`src/rtl/ifu_fetch_rsp_if.sv`:
```
// Fetch bus between the IFU, the fetch-response block and the instruction
// SRAM. The slave side is the fetch-response block. The master side is the
// IFU together with the SRAM model.
interface ifu_fetch_rsp_if #(
  parameter int PC_SIZE    = 32,
  parameter int INSTR_SIZE = 32,
  parameter int MEM_AW     = 12
);

  // IFU request channel
  logic                  ifu_req_valid;
  logic                  ifu_req_ready;
  logic [PC_SIZE-1:0]    ifu_req_pc;

  // IFU response channel
  logic                  ifu_rsp_valid;
  logic                  ifu_rsp_ready;
  logic                  ifu_rsp_err;
  logic [INSTR_SIZE-1:0] ifu_rsp_instr;

  // Instruction SRAM read port
  logic                  mem_cs;
  logic [MEM_AW-1:0]     mem_addr;
  logic [INSTR_SIZE-1:0] mem_rdata;

  // Idle indication
  logic                  no_outs;

  modport slave (
    input  ifu_req_valid,
    input  ifu_req_pc,
    output ifu_req_ready,
    output ifu_rsp_valid,
    input  ifu_rsp_ready,
    output ifu_rsp_err,
    output ifu_rsp_instr,
    output mem_cs,
    output mem_addr,
    input  mem_rdata,
    output no_outs
  );

  modport master (
    output ifu_req_valid,
    output ifu_req_pc,
    input  ifu_req_ready,
    input  ifu_rsp_valid,
    output ifu_rsp_ready,
    input  ifu_rsp_err,
    input  ifu_rsp_instr,
    input  mem_cs,
    input  mem_addr,
    output mem_rdata,
    input  no_outs
  );

endinterface

```
`src/rtl/ifu_fetch_rsp.sv`:
```
// Instruction fetch response block.
// A request with a legal PC fires a single-cycle SRAM read. A request with
// an illegal PC fires no read and is flagged as an error. Each accepted
// request occupies a one-entry in-flight stage for one cycle. It then
// drops into a 2-entry in-order response FIFO.
// The FIFO falls through when it is empty. The in-flight entry is visible
// on the response port in the cycle after the request handshake. If that
// entry is accepted in the same cycle, it is never written into storage.
// Request acceptance depends on registered occupancy only. The FIFO
// therefore can never overflow.
module ifu_fetch_rsp #(
  parameter int                 PC_SIZE    = 32,
  parameter int                 INSTR_SIZE = 32,
  parameter int                 MEM_AW     = 12,
  parameter logic [PC_SIZE-1:0] BASE_ADDR  = 32'h8000_0000
) (
  input  logic          clk,
  input  logic          rst,
  ifu_fetch_rsp_if.slave fetch
);

  // ---------------------------------------------------------------------
  // Declarations
  // ---------------------------------------------------------------------
  logic [PC_SIZE-1:0]    pc_off;
  logic                  unused_pc_off;
  logic                  pc_legal;
  logic [1:0]            occ;
  logic                  req_rdy;
  logic                  req_hs;

  logic                  inflt_vld_q;
  logic                  inflt_vld_d;
  logic                  inflt_err_q;
  logic                  inflt_err_d;

  logic [1:0]            cnt_q;
  logic [1:0]            cnt_d;
  logic                  wr_ptr_q;
  logic                  wr_ptr_d;
  logic                  rd_ptr_q;
  logic                  rd_ptr_d;
  logic                  fifo_err_q  [2];
  logic [INSTR_SIZE-1:0] fifo_data_q [2];

  logic                  fifo_empty;
  logic                  push;
  logic                  push_err;
  logic [INSTR_SIZE-1:0] push_data;
  logic                  rsp_vld;
  logic                  head_err;
  logic [INSTR_SIZE-1:0] head_data;
  logic                  pop;
  logic                  pop_stored;
  logic                  store;

  // ---------------------------------------------------------------------
  // Request side: address check and SRAM strobe
  // ---------------------------------------------------------------------
  // Modular subtraction: PCs below the base wrap to a huge offset and
  // fail the range check. A separate lower-bound compare is not needed.
  assign pc_off   = fetch.ifu_req_pc - BASE_ADDR;
  assign pc_legal = (fetch.ifu_req_pc[1:0] == 2'b00) &&
                    (pc_off[PC_SIZE-1:MEM_AW+2] == '0);

  // The byte-offset bits of pc_off carry no word-address information.
  assign unused_pc_off = ^pc_off[1:0];

  // Occupancy counts the buffered responses plus the one in flight.
  assign occ     = cnt_q + {1'b0, inflt_vld_q};

  // Ready comes from registered state only. ifu_rsp_ready has no
  // combinational path to it.
  assign req_rdy = (occ < 2'd2);

  // No handshake is taken while reset is held. The SRAM strobe is
  // therefore quiet during reset.
  assign req_hs  = fetch.ifu_req_valid & req_rdy & ~rst;

  assign fetch.ifu_req_ready = req_rdy;
  assign fetch.mem_cs        = req_hs & pc_legal;
  assign fetch.mem_addr      = pc_off[MEM_AW+1:2];

  // ---------------------------------------------------------------------
  // In-flight stage to FIFO: the entry pushed this cycle
  // ---------------------------------------------------------------------
  // SRAM data is valid in the cycle after mem_cs.
  // Error entries carry an all-zero instruction.
  assign push      = inflt_vld_q;
  assign push_err  = inflt_err_q;
  assign push_data = inflt_err_q ? '0 : fetch.mem_rdata;

  // ---------------------------------------------------------------------
  // Response side: fall-through head selection and pop
  // ---------------------------------------------------------------------
  assign fifo_empty = (cnt_q == 2'd0);
  assign rsp_vld    = ~fifo_empty | push;
  assign head_err   = fifo_empty ? push_err  : fifo_err_q[rd_ptr_q];
  assign head_data  = fifo_empty ? push_data : fifo_data_q[rd_ptr_q];

  assign pop        = rsp_vld & fetch.ifu_rsp_ready;
  assign pop_stored = pop & ~fifo_empty;

  // A push into an empty FIFO that is popped in the same cycle bypasses
  // storage entirely.
  assign store      = push & ~(fifo_empty & pop);

  // Outputs are masked to zero when nothing is valid. Reset then shows
  // clean zeros without having to reset the data storage.
  assign fetch.ifu_rsp_valid = rsp_vld;
  assign fetch.ifu_rsp_err   = rsp_vld & head_err;
  assign fetch.ifu_rsp_instr = rsp_vld ? head_data : '0;
  assign fetch.no_outs       = (occ == 2'd0);

  // Next-state logic for the in-flight stage, the FIFO count and the pointers.
  always_comb begin
    inflt_vld_d = 1'b0;
    inflt_err_d = 1'b0;
    cnt_d       = cnt_q;
    wr_ptr_d    = wr_ptr_q;
    rd_ptr_d    = rd_ptr_q;

    // A new handshake reloads the in-flight stage in the same cycle that
    // the previous entry leaves it.
    if (req_hs) begin
      inflt_vld_d = 1'b1;
      inflt_err_d = ~pc_legal;
    end

    // Simultaneous store and stored-pop leaves the count unchanged.
    cnt_d = cnt_q + {1'b0, store} - {1'b0, pop_stored};

    if (store) begin
      wr_ptr_d = ~wr_ptr_q;
    end
    if (pop_stored) begin
      rd_ptr_d = ~rd_ptr_q;
    end
  end

  // Control state register. Reset discards all in-flight and buffered
  // responses.
  always_ff @(posedge clk or posedge rst) begin
    if (rst) begin
      inflt_vld_q <= 1'b0;
      inflt_err_q <= 1'b0;
      cnt_q       <= 2'd0;
      wr_ptr_q    <= 1'b0;
      rd_ptr_q    <= 1'b0;
    end else begin
      inflt_vld_q <= inflt_vld_d;
      inflt_err_q <= inflt_err_d;
      cnt_q       <= cnt_d;
      wr_ptr_q    <= wr_ptr_d;
      rd_ptr_q    <= rd_ptr_d;
    end
  end

  // Response storage write. Data is not reset because it is masked by
  // the valid signal.
  always_ff @(posedge clk) begin
    if (store) begin
      fifo_err_q[wr_ptr_q]  <= push_err;
      fifo_data_q[wr_ptr_q] <= push_data;
    end
  end

  // Invariants: the ready rule forbids a store into a full FIFO, and
  // occupancy never exceeds 2.
  always_ff @(posedge clk) begin
    if (!rst) begin
      assert (!(store && (cnt_q == 2'd2)));
      assert (occ != 2'd3);
    end
  end

endmodule

```
`src/flat_wrapper.sv`:
```
// flat-port wrapper written by rule: the top's interface ports become plain ports
module ifu_fetch_rsp_flat 
#(
  parameter int                 PC_SIZE    = 32,
  parameter int                 INSTR_SIZE = 32,
  parameter int                 MEM_AW     = 12,
  parameter logic [PC_SIZE-1:0] BASE_ADDR  = 32'h8000_0000
)
  (clk, rst, fetch_ifu_req_valid, fetch_ifu_req_pc, fetch_ifu_req_ready, fetch_ifu_rsp_valid, fetch_ifu_rsp_ready, fetch_ifu_rsp_err, fetch_ifu_rsp_instr, fetch_mem_cs, fetch_mem_addr, fetch_mem_rdata, fetch_no_outs);
  ifu_fetch_rsp_if #(.PC_SIZE(PC_SIZE), .INSTR_SIZE(INSTR_SIZE), .MEM_AW(MEM_AW)) fetch_i ();
  input  logic clk;
  input  logic rst;
  input wire logic [$bits(fetch_i.ifu_req_valid)-1:0] fetch_ifu_req_valid;
  input wire logic [$bits(fetch_i.ifu_req_pc)-1:0] fetch_ifu_req_pc;
  output wire logic [$bits(fetch_i.ifu_req_ready)-1:0] fetch_ifu_req_ready;
  output wire logic [$bits(fetch_i.ifu_rsp_valid)-1:0] fetch_ifu_rsp_valid;
  input wire logic [$bits(fetch_i.ifu_rsp_ready)-1:0] fetch_ifu_rsp_ready;
  output wire logic [$bits(fetch_i.ifu_rsp_err)-1:0] fetch_ifu_rsp_err;
  output wire logic [$bits(fetch_i.ifu_rsp_instr)-1:0] fetch_ifu_rsp_instr;
  output wire logic [$bits(fetch_i.mem_cs)-1:0] fetch_mem_cs;
  output wire logic [$bits(fetch_i.mem_addr)-1:0] fetch_mem_addr;
  input wire logic [$bits(fetch_i.mem_rdata)-1:0] fetch_mem_rdata;
  output wire logic [$bits(fetch_i.no_outs)-1:0] fetch_no_outs;
  assign fetch_i.ifu_req_valid = fetch_ifu_req_valid;
  assign fetch_i.ifu_req_pc = fetch_ifu_req_pc;
  assign fetch_ifu_req_ready = fetch_i.ifu_req_ready;
  assign fetch_ifu_rsp_valid = fetch_i.ifu_rsp_valid;
  assign fetch_i.ifu_rsp_ready = fetch_ifu_rsp_ready;
  assign fetch_ifu_rsp_err = fetch_i.ifu_rsp_err;
  assign fetch_ifu_rsp_instr = fetch_i.ifu_rsp_instr;
  assign fetch_mem_cs = fetch_i.mem_cs;
  assign fetch_mem_addr = fetch_i.mem_addr;
  assign fetch_i.mem_rdata = fetch_mem_rdata;
  assign fetch_no_outs = fetch_i.no_outs;
  ifu_fetch_rsp #(.PC_SIZE(PC_SIZE), .INSTR_SIZE(INSTR_SIZE), .MEM_AW(MEM_AW), .BASE_ADDR(BASE_ADDR)) u_core (.clk(clk), .rst(rst), .fetch(fetch_i));
endmodule
```
`config.mk`:
```
export PLATFORM = asap7
export DESIGN_NAME = ifu_fetch_rsp_flat
export DESIGN_NICKNAME = d
export VERILOG_FILES = /design/src/rtl/ifu_fetch_rsp_if.sv /design/src/rtl/ifu_fetch_rsp.sv /design/src/flat_wrapper.sv
export SDC_FILE = /design/constraint.sdc
export NUM_CORES = 1
export LEC_CHECK = 0
export ABC_AREA = 0
export BUFFER_PORTS_ARGS = -buffer_cell BUFx2_ASAP7_75t_R
export CAP_MARGIN = 20
export CORE_UTILIZATION = 40
export CORNER = TC
export DETAILED_ROUTE_END_ITERATION = 6
export GPL_TIMING_DRIVEN = 1
export SYNTH_ARGS = -nofsm -noshare
export SYNTH_HDL_FRONTEND = slang
export SYNTH_SLANG_ARGS = --single-unit
```
`constraint.sdc`:
```
# times in ps, capacitances in fF
create_clock -name clk -period 279 [get_ports clk]
set_input_delay 0 -clock clk [delete_from_list [all_inputs] [get_ports clk]]
set_output_delay 0 -clock clk [all_outputs]
set_load 3 [all_outputs]
```
Word level (Yosys, flattened, before mapping):

Memory sizes are Yosys's and may differ from the RTL's.
Index checks and enable logic that the tools add are counted.

* register bits: 6
* latch bits: 0
* RAM bits: 66
* memory bits (read-only): 0
* input bits: 68
* output and inout bits: 49
* logic and storage cells: 40
* memories kept: 2

* add/sub/neg operators: 4
* multipliers: 0
* divide/modulo/power cells: 0
* magnitude comparators: 1
* eq/ne operators: 0
* shift operators: 0
* mux-type cells: 8
* bitwise operators: 15
* reductions and logical operators: 5

Memories
* u_core.fifo_data_q: depth 2, bits a word 32, read ports 1, clocked after memory_dff 0, wr ports 1, RTL line ifu_fetch_rsp.sv:44 `logic [INSTR_SIZE-1:0] fifo_data_q [2];`
* u_core.fifo_err_q: depth 2, bits a word 1, read ports 1, clocked after memory_dff 0, wr ports 1, RTL line ifu_fetch_rsp.sv:43 `logic fifo_err_q [2];`

Operators with widths (count)
* $mux W32: 3
* $sub A32 B32 Y32 const B: 1
* $logic_not A18 Y1: 1
* $and A1 B1 Y1: 8
* $logic_not A2 Y1: 3
* $not A1 Y1: 6
* $mux W1: 5
* $add A2 B1 Y2: 2
* $lt A2 B2 Y1 const B: 1
* $sub A2 B1 Y2: 1
* $logic_and A1 B1 Y1: 1
* $or A1 B1 Y1: 1

Depth between registers and ports, before layout:

Gate-level depths: netlist (run 1).

* depth in word-level cells: 9
* depth in mapped cells: 6
* depth with buffers taken out: 3

Least setup slack after synthesis (run 1):

Ideal clock, no wire load.

* path kind: reg-to-reg
* start point: reg u_core.inflt_vld_q
* end point: mem u_core.fifo_data_q[1][0]
* data arrival time: 202.2 ps
* required time: 257.6 ps
* slack: 55.5 ps
* cell stages (with the launch flop): 7
* path buffers: 3
* period minus slack after synthesis: 223.5 ps
* cell sequence: DFFASRHQNx1 BUFx6f AO31x2 BUFx6f BUFx6f OR3x1 OAI21x1

* word-level cells in the longest chain between the ends: 7

RTL lines
* from (decl): RTL line ifu_fetch_rsp.sv:32 `logic inflt_vld_q;`
* from (signal assigned): RTL line ifu_fetch_rsp.sv:151 `inflt_vld_q <= inflt_vld_d;`
* $or A1 B1 Y1: RTL line ifu_fetch_rsp.sv:97 `assign rsp_vld = ~fifo_empty | push;`
* $and A1 B1 Y1: RTL line ifu_fetch_rsp.sv:101 `assign pop = rsp_vld & fetch.ifu_rsp_ready;`
* $and A1 B1 Y1: RTL line ifu_fetch_rsp.sv:106 `assign store = push & ~(fifo_empty & pop);`
* $not A1 Y1: RTL line ifu_fetch_rsp.sv:106
* $and A1 B1 Y1 *: RTL line ifu_fetch_rsp.sv:106
* $mux W1 *: RTL line ifu_fetch_rsp.sv:162 `if (store) begin`
* $mux W1 (not written as such) *: RTL line ifu_fetch_rsp.sv:164 `fifo_data_q[wr_ptr_q] <= push_data;`
* to (decl): RTL line ifu_fetch_rsp.sv:44

Every way passes the cells marked *; elsewhere a longest branch is shown, timed or not.

Final worst setup path (run 1):

* start point: reg u_core.cnt_q[1]
* end point: out fetch_ifu_rsp_instr[15]

* word-level cells in the longest chain between the ends: 4

RTL lines
* from (decl): RTL line ifu_fetch_rsp.sv:37 `logic [1:0] cnt_q;`
* from (signal assigned): RTL line ifu_fetch_rsp.sv:153 `cnt_q <= cnt_d;`
* $logic_not A2 Y1 *: RTL line ifu_fetch_rsp.sv:96 `assign fifo_empty = (cnt_q == 2'd0);`
* $not A1 Y1: RTL line ifu_fetch_rsp.sv:97
* $or A1 B1 Y1: RTL line ifu_fetch_rsp.sv:97
* $mux W32 *: RTL line ifu_fetch_rsp.sv:112 `assign fetch.ifu_rsp_instr = rsp_vld ? head_data : '0;`
* to (decl): RTL line flat_wrapper.sv:19 `output wire logic [$bits(fetch_i.ifu_rsp_instr)-1:0] fetch_ifu_rsp_instr;`

Marks and branches as above.

==> results of run 1 <==
cell usage in the layout (no fill, tap or decap), drive strengths merged, types with 2 or more instances in the layout:
master       n
OR3         64
AND4         2
NAND2       35
AO32        31
OR2          2
AO21        37
DFFASRHQN    6
OA21         3
NOR2        37
OAI21       65
INV         43
BUF        211
XNOR2        2
DFFHQN      66
TIEHI        6
AND2         6
OA211        3
OR4          5
AOI21        2
routing by layer:
metal | GRT usage [%] | routed length, um | up-vias | part of all wire (%)
M1 | - | - | 1919 | -
M2 | 17.64 | 491 | 2614 | 36
M3 | 16.51 | 662 | 296 | 49
M4 | 3.258 | 141 | 67 | 10
M5 | 2.724 | 52 | 6 | 3.9
M6 | 0.06560 | 0 | 0 | 0
M7 | 0 | 0 | - | 0
power breakdown:
group	total [mW]	switching (mW)	leakage [nW]	internal [mW]
registers	0.678	0.115	16.1	0.562
logic	0.644	0.343	45.7	0.301
clock network	0.189	0.101	1.69	0.0879
how the worst min path moves through the flow:
stage / start / end / slack (ps)
3_3_place_gp: fetch_ifu_req_pc[3] / fetch_mem_addr[1] / 0.06
2_1_floorplan: rst / u_core.cnt_q[0]$_DFF_PP0_ / -7
6_report: fetch_ifu_req_pc[6] / fetch_mem_addr[4] / 0.06
3_5_place_dp: fetch_ifu_req_pc[3] / fetch_mem_addr[1] / 0.06
5_1_grt: fetch_ifu_req_pc[11] / fetch_mem_addr[9] / 0.07
4_1_cts: fetch_ifu_req_pc[3] / fetch_mem_addr[1] / 0.06
layout make-up:
type,count,area share [%]
tie,6,0.3552
clock buffer,15,2.013
multi-input combinational,300,41.24
tap,88,3.473
timing repair buffer,196,21.23
inverter,43,2.565
sequential,72,29.12
worst max-delay path, cell delays in order, from the launching register on:
cell         delay (ps)
DFFASRHQNx1          71
AND2x2               40
AND2x6               33
AO32x1               37
BUFx2                25
timing repair:
action	in CTS	in global routing
setup endpoints to repair	32	34
hold buffers	74	0
endpoints found under the hold margin	75	0
gates resized for setup	14	10
cloned	1	3
pin swaps	0	1
setup buffers	4	6
metrics by stage:
step                utilization [%]  hold WS (ps)  cell area, um2  setup slack [ps]  setup TNS [ps]
finish                        51.88       0.05946           73.89             1.828               0
floorplan                         -        -7.383           58.39             55.45               0
global route                  51.88       0.06675           73.89            -8.070          -91.86
CTS                           50.99       0.06169           72.62            0.1269               0
detailed placement            45.48       0.06169           64.76             38.28               0
global placement              45.48       0.06169           64.76             41.12               0
registers in the layout (all words and copies together) (netlist names):
name / cells
u_core.fifo_data_q: 64
u_core.inflt_err_q: 1
u_core.wr_ptr_q: 1
u_core.cnt_q: 2
u_core.fifo_err_q: 2
u_core.inflt_vld_q: 1
u_core.rd_ptr_q: 1
cell families after synthesis:
kind of cell	after synthesis	synth area share, %
and+or+nand+nor	153	23.61
AOI/OAI and AO/OA	143	27.12
buffers and inverters	99	11.38
DFF	72	36.99
xor gates and xnor gates	3	0.8271
other	1	0.07519
==> results.py, run 1 <==
metrics = {
    "outcome": {
        "outcome": "finished, final reports clean",
    },
    "sta": {
        "rsz0062_at_grt": "true",
        "maxSlewViolCount": 0,
        "finClkSkew_ps": 3.727,
        "max_freq_ghz": 3.608,
        "relSlewSlack_pct": 70.01,
        "fin_crit_sh_pct": 99.34,
        "tightest_slew_ps": 95.97,
        "hold_viol_final": 0,
        "finalCriticalPeriod_ps": 277.2,
        "setup_viol": 0,
    },
    "finish": {
        "register_area_um2": 21.52,
        "drive_gt1_share_pct": 37.34,
        "n_antenna_cell": 0,
        "nets": 696,
        "multi_input_area_um2": 30.47,
        "stdcell_count": 720,
        "n_fill_cell": 785,
        "area_growth_pct": 27.02,
    },
    "clock_network": {
        "clk_pin_slew_ps": 23,
        "cts_tree": "built",
        "cts_sinks": 72,
        "clock_latency_ps": 62,
        "numCtsBuffers": 9,
        "cts-root-buf": "BUFx4",
        "h-tree-depth": 3,
        "clockBufferDepth": 2,
    },
    "critical_path": {
        "critPathMaxFanout": 16,
        "path_class": "reg2out",
        "reg2reg_to": "u_core.fifo_data_q[1][7]$_DFFE_PP_",
        "setup.worst_path.end": "fetch_ifu_rsp_instr[15]",
        "cp.required_ps": 279,
        "startpoint": "u_core.cnt_q[1]$_DFF_PP0_",
        "worstPathArrival_ps": 277,
        "r2r_cells": 5,
        "r2r-start": "u_core.cnt_q[0]$_DFF_PP0_",
        "rrSetupSlack_ps": 20,
        "end_kind": "primary output",
        "startpoint_type": "register",
    },
    "power": {
        "finalPower_mw": 1.510,
        "p_leak_nw": 63.42,
        "power_per_cell_area_nw_per_um2": 20440,
        "ir_drop_v": 0.003925,
    },
    "route": {
        "wl_per_cell_um": 1.872,
        "drtIter0Drc": 114,
        "routed_wl_um": 1348,
        "ant_nets": 0,
        "vias": 4902,
        "drc": 0,
        "first_pass_iters": 3,
        "via_per_inst": 6.808,
    },
    "yosys": {
        "synth_flop_cell": "DFFHQNx1",
        "ys_top_cells_by_area": "DFFHQNx1 (33%), OAI21x1 (13%), OR3x1 (9.6%)",
        "syn_area_um2": 58.17,
        "synth_top_area_share_pct": 33.08,
        "synth_area_leader_cell": "DFFHQNx1",
        "ys_seq_elements": 72,
        "synth-async-reset-ratio_pct": 8.333,
        "synth.distinct_cells": 29,
        "yosysSeqAreaShare_pct": 36.99,
        "synthCells": 471,
        "yosys-top-cells-count": "DFFHQNx1 (66), OAI21x1 (65), OR3x1 (64)",
        "syn_avg_cell_area_um2": 0.1235,
        "yosysWarningCount": 1,
        "yosysMostFrequentCell": "DFFHQNx1",
    },
    "placed_design": {
        "place_hpwl_um": 831.5,
        "gp_congestion": 0.5400,
        "dpl.cell_count": 617,
        "portBuffers": 92,
    },
    "floorplanning": {
        "die_h_um": 14.06,
        "rows": 44,
        "pin_count": 117,
        "core-area_um2": 142.4,
        "die_x_um": 14.06,
        "fp.dieArea_um2": 197.7,
        "start_util_pct": 40.85,
    },
    "min_path": {
        "hold_depth": 0,
        "min_path_type": "in2out",
    },
    "grt": {
        "grt_pass1_vias": 4638,
        "grt_pass1_wl_um": 2095,
        "grtUsageTotal_pct": 8.234,
        "grt_max_degree": 60,
        "overflow": 0,
    },
    "job": {
        "max_cap_viol_count": 0,
    },
}
Note: power is estimated with default switching activity, not from simulation.
==> inputs of run 2 (changes only) <==
--- a/config.mk
+++ b/config.mk
@@ -8,10 +8,15 @@
 export ABC_AREA = 0
 export BUFFER_PORTS_ARGS = -buffer_cell BUFx2_ASAP7_75t_R
 export CAP_MARGIN = 20
-export CORE_UTILIZATION = 40
+export CELL_PAD_IN_SITES_DETAIL_PLACEMENT = 1
+export CELL_PAD_IN_SITES_GLOBAL_PLACEMENT = 2
+export CORE_MARGIN = 1
+export CORE_UTILIZATION = 34
 export CORNER = TC
 export DETAILED_ROUTE_END_ITERATION = 6
 export GPL_TIMING_DRIVEN = 1
+export PLACE_DENSITY_LB_ADDON = 0.1
+export REMOVE_ABC_BUFFERS = 1
 export SYNTH_ARGS = -nofsm -noshare
 export SYNTH_HDL_FRONTEND = slang
 export SYNTH_SLANG_ARGS = --single-unit
==> results.py, run 2 (synthesis results as in run 1) <==
metrics = {
    "placed_design": {
        "gp_congestion": 0.5315,
        "placed_area_um2": 65.16,
        "portBuffers": 92,
        "place_hpwl_um": 945.7,
        "dpl.cell_count": 626,
    },
    "sta": {
        "max_freq_ghz": 3.548,
        "rsz0062_at_grt": "true",
        "finalCriticalPeriod_ps": 281.8,
        "finClkSkew_ps": 3.812,
        "maxSlewViolCount": 0,
        "relSlewSlack_pct": 67.69,
        "setup_viol": 9,
        "fin_crit_sh_pct": 101.0,
        "holdWs_ps": 0.08796,
        "final.setup.tns_ps": -13.08,
        "tightest_slew_ps": 103.4,
        "fin_ws_ps": -2.836,
        "hold_viol_final": 0,
    },
    "clock_network": {
        "cts_tree": "built",
        "h-tree-depth": 3,
        "numCtsBuffers": 9,
        "cts-root-buf": "BUFx4",
        "cts_sinks": 72,
        "clk_pin_slew_ps": 21,
        "clock_latency_ps": 63,
        "clockBufferDepth": 2,
    },
    "critical_path": {
        "worstPathCellList": "BUFx3 -> BUFx6f -> NOR2x1 -> AO21x1 -> AO32x1 -> BUFx3",
        "r2r-start": "u_core.cnt_q[0]$_DFF_PP0_",
        "setup.worst_path.end": "fetch_ifu_rsp_instr[21]",
        "end_kind": "primary output",
        "rrSetupSlack_ps": 13,
        "worstPathArrival_ps": 282,
        "cp_common_cell": "BUFx3",
        "cp_slowest_cell": "DFFASRHQNx1",
        "startpoint_type": "register",
        "path_class": "reg2out",
        "r2r_cells": 5,
        "critPathMaxFanout": 5,
        "startpoint": "u_core.rd_ptr_q$_DFFE_PP0P_",
        "reg2reg_to": "u_core.fifo_data_q[1][25]$_DFFE_PP_",
        "cpPeakStageDelay_ps": 77,
        "cp.required_ps": 279,
    },
    "power": {
        "power_per_cell_area_nw_per_um2": 21090,
        "switching_power_uw": 590.4,
        "p_int_mw": 1.011,
        "power_frac_clock_pct": 13.4,
        "combPwrFrac_pct": 43.7,
        "p_leak_nw": 67.25,
        "power_frac_seq_pct": 42.9,
        "power_switching_share_pct": 36.86,
        "ir_drop_v": 0.004765,
        "finalPower_mw": 1.602,
    },
    "route": {
        "drtIter0Drc": 111,
        "highest_layer": "M6",
        "via_per_inst": 6.527,
        "routed_wl_um": 1538,
        "vias": 4784,
        "wl_m2_um": 588,
        "wl_per_cell_um": 2.098,
        "first_pass_iters": 4,
        "drc": 0,
        "route.m3.wl_um": 786,
        "m4WireLength_um": 94,
        "ant_nets": 0,
    },
    "finish": {
        "final_area_um2": 75.96,
        "reg.largest.list": "u_core.fifo_data_q: 64 flops, u_core.cnt_q: 2 flops, u_core.fifo_err_q: 2 flops",
        "area_growth_pct": 30.58,
        "regMostFlops": "u_core.fifo_data_q",
        "final_cell_mix": "BUFx2 (141), DFFHQNx1 (66), OAI21x1 (65), OR3x1 (64), BUFx3 (43)",
        "n_antenna_cell": 0,
        "drive_gt1_share_pct": 38.93,
        "nets": 701,
        "n_fill_cell": 1177,
        "layout.cells.most_common": "BUFx2",
        "stdcell_count": 733,
        "largest_register_ffs": 64,
    },
    "floorplanning": {
        "core-area_um2": 168.7,
        "rows": 48,
        "die_x_um": 15.08,
        "die_h_um": 15.08,
        "start_util_pct": 34.49,
        "fp.dieArea_um2": 227.4,
        "pin_count": 117,
    },
    "grt": {
        "grt_pass1_wl_um": 2306,
        "grt_max_degree": 53,
        "grtUsageTotal_pct": 7.860,
        "grt_pass1_vias": 5019,
        "overflow": 0,
    },
    "min_path": {
        "min_path_type": "in2out",
    },
    "job": {
        "max_cap_viol_count": 0,
    },
    "outcome": {
        "failed_checks": "negative setup slack",
        "outcome": "finished, violations left",
    },
}
==> run 2: per-layer routing <==
layer,up-vias,global-route usage (%)
M1,1929,-
M2,2563,15.59
M3,192,17.04
M4,88,2.784
M5,12,2.301
M6,0,0.4212
M7,-,0
==> run 2: what timing repair did <==
item	CTS	global route
endpoints found under the setup margin	33	33
endpoints found under the hold margin	75	0
gates resized for setup	13	52
pin swaps	4	4
cloned	0	7
hold buffers	73	0
setup buffers	7	5
==> run 2: worst min-delay path by stage <==
stage,startpoint,end,cells past startpoint,slack (ps)
6_report,fetch_ifu_req_pc[2],fetch_mem_addr[0],0,0.09
5_1_grt,fetch_ifu_req_pc[2],fetch_mem_addr[0],0,0.09
4_1_cts,fetch_ifu_req_pc[2],fetch_mem_addr[0],0,0.1
3_5_place_dp,fetch_ifu_req_pc[2],fetch_mem_addr[0],0,0.1
3_3_place_gp,fetch_ifu_req_pc[2],fetch_mem_addr[0],0,0.1
2_1_floorplan,rst,u_core.cnt_q[0]$_DFF_PP0_,1,-7
==> run 2: stage by stage <==
stage / util (%) / setup WS, ps
after floorplan: - / -176.2
after global placement: 38.63 / 36.97
after detailed placement: 38.63 / 34.71
after CTS: 43.41 / 0.9058
after global routing: 45.04 / -11.47
final: 45.04 / -2.836
==> run 2: critical path: cells and delay by family (launching register included) <==
| kind | cells | cell delay (ps) |
|---|---|---|
| compound gates | 2 | 51 |
| buf+inv | 3 | 76 |
| flops | 1 | 77 |
| simple gates | 1 | 12 |
==> run 2: final cells by class <==
class	instances	area (um2)	share of cell area (%)
clock buffer	14	1.677	2.207
clock inverter	1	0.07290	0.09597
inverter	43	1.925	2.534
multi-input combinational	300	30.81	40.56
sequential	72	21.52	28.33
tap	96	2.799	3.685
tie	6	0.2624	0.3455
timing repair buffer	201	16.90	22.25
==> run 2: power groups by stage <==
stage | Combinational [mW] | Clock (mW) | Sequential (mW)
3_3_place_gp | 0.581 | 0 | 0.691
4_1_cts | 0.616 | 0.219 | 0.679
5_1_grt | 0.740 | 0.228 | 0.697
6_report | 0.700 | 0.215 | 0.686
2_1_floorplan | 0.379 | 0 | 0.752
3_5_place_dp | 0.587 | 0 | 0.695
==> inputs of run 3 (changes only) <==
--- a/config.mk
+++ b/config.mk
@@ -7,7 +7,6 @@
 export LEC_CHECK = 0
 export ABC_AREA = 0
 export BUFFER_PORTS_ARGS = -buffer_cell BUFx2_ASAP7_75t_R
-export CAP_MARGIN = 20
 export CELL_PAD_IN_SITES_DETAIL_PLACEMENT = 1
 export CELL_PAD_IN_SITES_GLOBAL_PLACEMENT = 2
 export CORE_MARGIN = 1
@@ -16,7 +15,7 @@
 export DETAILED_ROUTE_END_ITERATION = 6
 export GPL_TIMING_DRIVEN = 1
 export PLACE_DENSITY_LB_ADDON = 0.1
-export REMOVE_ABC_BUFFERS = 1
+export SETUP_SLACK_MARGIN = 5.0
 export SYNTH_ARGS = -nofsm -noshare
 export SYNTH_HDL_FRONTEND = slang
 export SYNTH_SLANG_ARGS = --single-unit
==> results.py, run 3 (synthesis results as in run 1) <==
metrics = {
    "route": {
        "vias": 4908,
        "drc": 0,
        "first_pass_iters": 3,
        "wl_per_cell_um": 2.105,
        "via_per_inst": 6.723,
        "routed_wl_um": 1537,
        "drtIter0Drc": 84,
        "ant_nets": 0,
    },
    "finish": {
        "final_cell_mix": "BUFx2 (132), DFFHQNx1 (66), OAI21x1 (65), OR3x1 (64), BUFx3 (49)",
        "drive_gt1_share_pct": 37.70,
        "largest_register_ffs": 64,
        "n_antenna_cell": 0,
        "layout.cells.most_common": "BUFx2",
        "multi_input_area_um2": 30.84,
        "regMostFlops": "u_core.fifo_data_q",
        "register_area_um2": 21.52,
        "area_growth_pct": 30.15,
        "nets": 698,
        "reg.largest.list": "u_core.fifo_data_q: 64 flops, u_core.cnt_q: 2 flops, u_core.fifo_err_q: 2 flops",
        "n_fill_cell": 1147,
    },
    "grt": {
        "overflow": 0,
        "grt_pass1_vias": 4901,
        "grt_pass1_wl_um": 2333,
        "grt_max_degree": 49,
        "grtUsageTotal_pct": 8.080,
    },
    "power": {
        "finalPower_mw": 1.588,
        "ir_drop_v": 0.005197,
        "p_leak_nw": 67.39,
        "power_per_cell_area_nw_per_um2": 20980,
    },
    "placed_design": {
        "pre_cts_ws_ps": 31.68,
        "portBuffers": 92,
        "place_hpwl_um": 906.2,
        "gp_congestion": 0.5246,
    },
    "clock_network": {
        "cts-root-buf": "BUFx4",
        "h-tree-depth": 3,
        "clk_pin_slew_ps": 22,
        "clock_latency_ps": 63,
        "numCtsBuffers": 9,
        "cts_sinks": 72,
        "clockBufferDepth": 2,
        "cts_tree": "built",
    },
    "sta": {
        "fin_ws_ps": 4.231,
        "finClkSkew_ps": 3.336,
        "fin_crit_sh_pct": 98.48,
        "rsz0062_at_grt": "true",
        "hold_viol_final": 0,
        "relSlewSlack_pct": 65.18,
        "finalCriticalPeriod_ps": 274.8,
        "setup_viol": 0,
        "maxSlewViolCount": 0,
        "max_freq_ghz": 3.639,
        "tightest_slew_ps": 111.4,
    },
    "floorplanning": {
        "die_x_um": 15.08,
        "rows": 48,
        "die_h_um": 15.08,
        "fp.dieArea_um2": 227.4,
        "start_util_pct": 34.49,
        "core-area_um2": 168.7,
        "pin_count": 117,
    },
    "job": {
        "max_cap_viol_count": 0,
    },
    "critical_path": {
        "path_class": "reg2out",
        "worstPathArrival_ps": 275,
        "critPathMaxFanout": 3,
        "cp.required_ps": 279,
        "startpoint_type": "register",
        "end_kind": "primary output",
    },
    "min_path": {
        "min_path_type": "in2out",
    },
    "outcome": {
        "outcome": "finished, final reports clean",
    },
}
run 3: changes by cell type in the layout (fill, tap and decap cells not counted), sizes merged:
cell / previous run / this run
BUF: 215 / 210
AND2: 6 / 8
run 3: critical path, stage by stage, from the launching register on:
cell	delay (ps)
DFFASRHQNx1	61
BUFx3	23
BUFx4f	19
OA21x2	22
OA211x2	27
AND5x1	36
BUFx3	22
run 3: layout make-up:
cell class              count  share of cell area (%)
tie cells                   6                  0.3466
clock inverters             1                 0.09628
clock buffers              14                   2.215
well taps                  96                   3.697
multi-input cells         302                   40.73
repair buffers            196                   21.99
flip-flops and latches     72                   28.42
inverters                  43                   2.503
run 3: worst paths after layout:
check | from | endpoint | slack [ps] | depth (start not counted)
worst max register to register | u_core.inflt_vld_q$_DFF_PP0_ | u_core.fifo_data_q[0][19]$_DFFE_PP_ | 24 | 5
worst min-delay path | fetch_ifu_req_pc[6] | fetch_mem_addr[4] | 0.06 | 0
min in group asynchronous | rst | u_core.inflt_err_q$_DFF_PP0_ | 6 | 6
worst min register to register | u_core.fifo_data_q[0][23]$_DFFE_PP_ | u_core.fifo_data_q[0][23]$_DFFE_PP_ | 51 | 1
max in group asynchronous | rst | u_core.wr_ptr_q$_DFFE_PP0P_ | 254 | 6
worst max-delay path | u_core.cnt_q[1]$_DFF_PP0_ | fetch_mem_cs | 4 | 6
run 3: stage by stage:
stage	instances	setup TNS [ps]	util [%]	hold WS, ps	cell area [um2]
6_report	730	0	44.89	0.06051	75.71
2_1_floorplan	476	0	-	-7.383	58.39
3_3_place_gp	624	0	38.42	0.06169	64.79
4_1_cts	724	0	43.70	0.06169	73.70
5_1_grt	730	-20.20	44.89	0.07187	75.71
3_5_place_dp	624	0	38.42	0.06169	64.79
run 3: power breakdown:
group	internal [mW]	leakage, nW	switching, mW
clock network	0.109	2.17	0.109
logic	0.334	49.2	0.356
registers	0.562	16.1	0.119
run 3: layer usage:
| metal | track usage [%] | up-vias | wire [um] |
|---|---|---|---|
| M1 | - | 1925 | - |
| M2 | 17.81 | 2693 | 628 |
| M3 | 16.17 | 193 | 758 |
| M4 | 2.488 | 93 | 82 |
| M5 | 2.790 | 4 | 68 |
| M6 | 0.05616 | 0 | 0 |
| M7 | 0 | - | 0 |
run 3: what timing repair did:
item	4_1_cts	5_1_grt
gates cloned	4	3
pin swaps	4	34
gates resized for setup	20	49
hold endpoints to repair	75	0
hold buffers	73	0
endpoints found under the setup margin	34	35
setup buffers	8	3
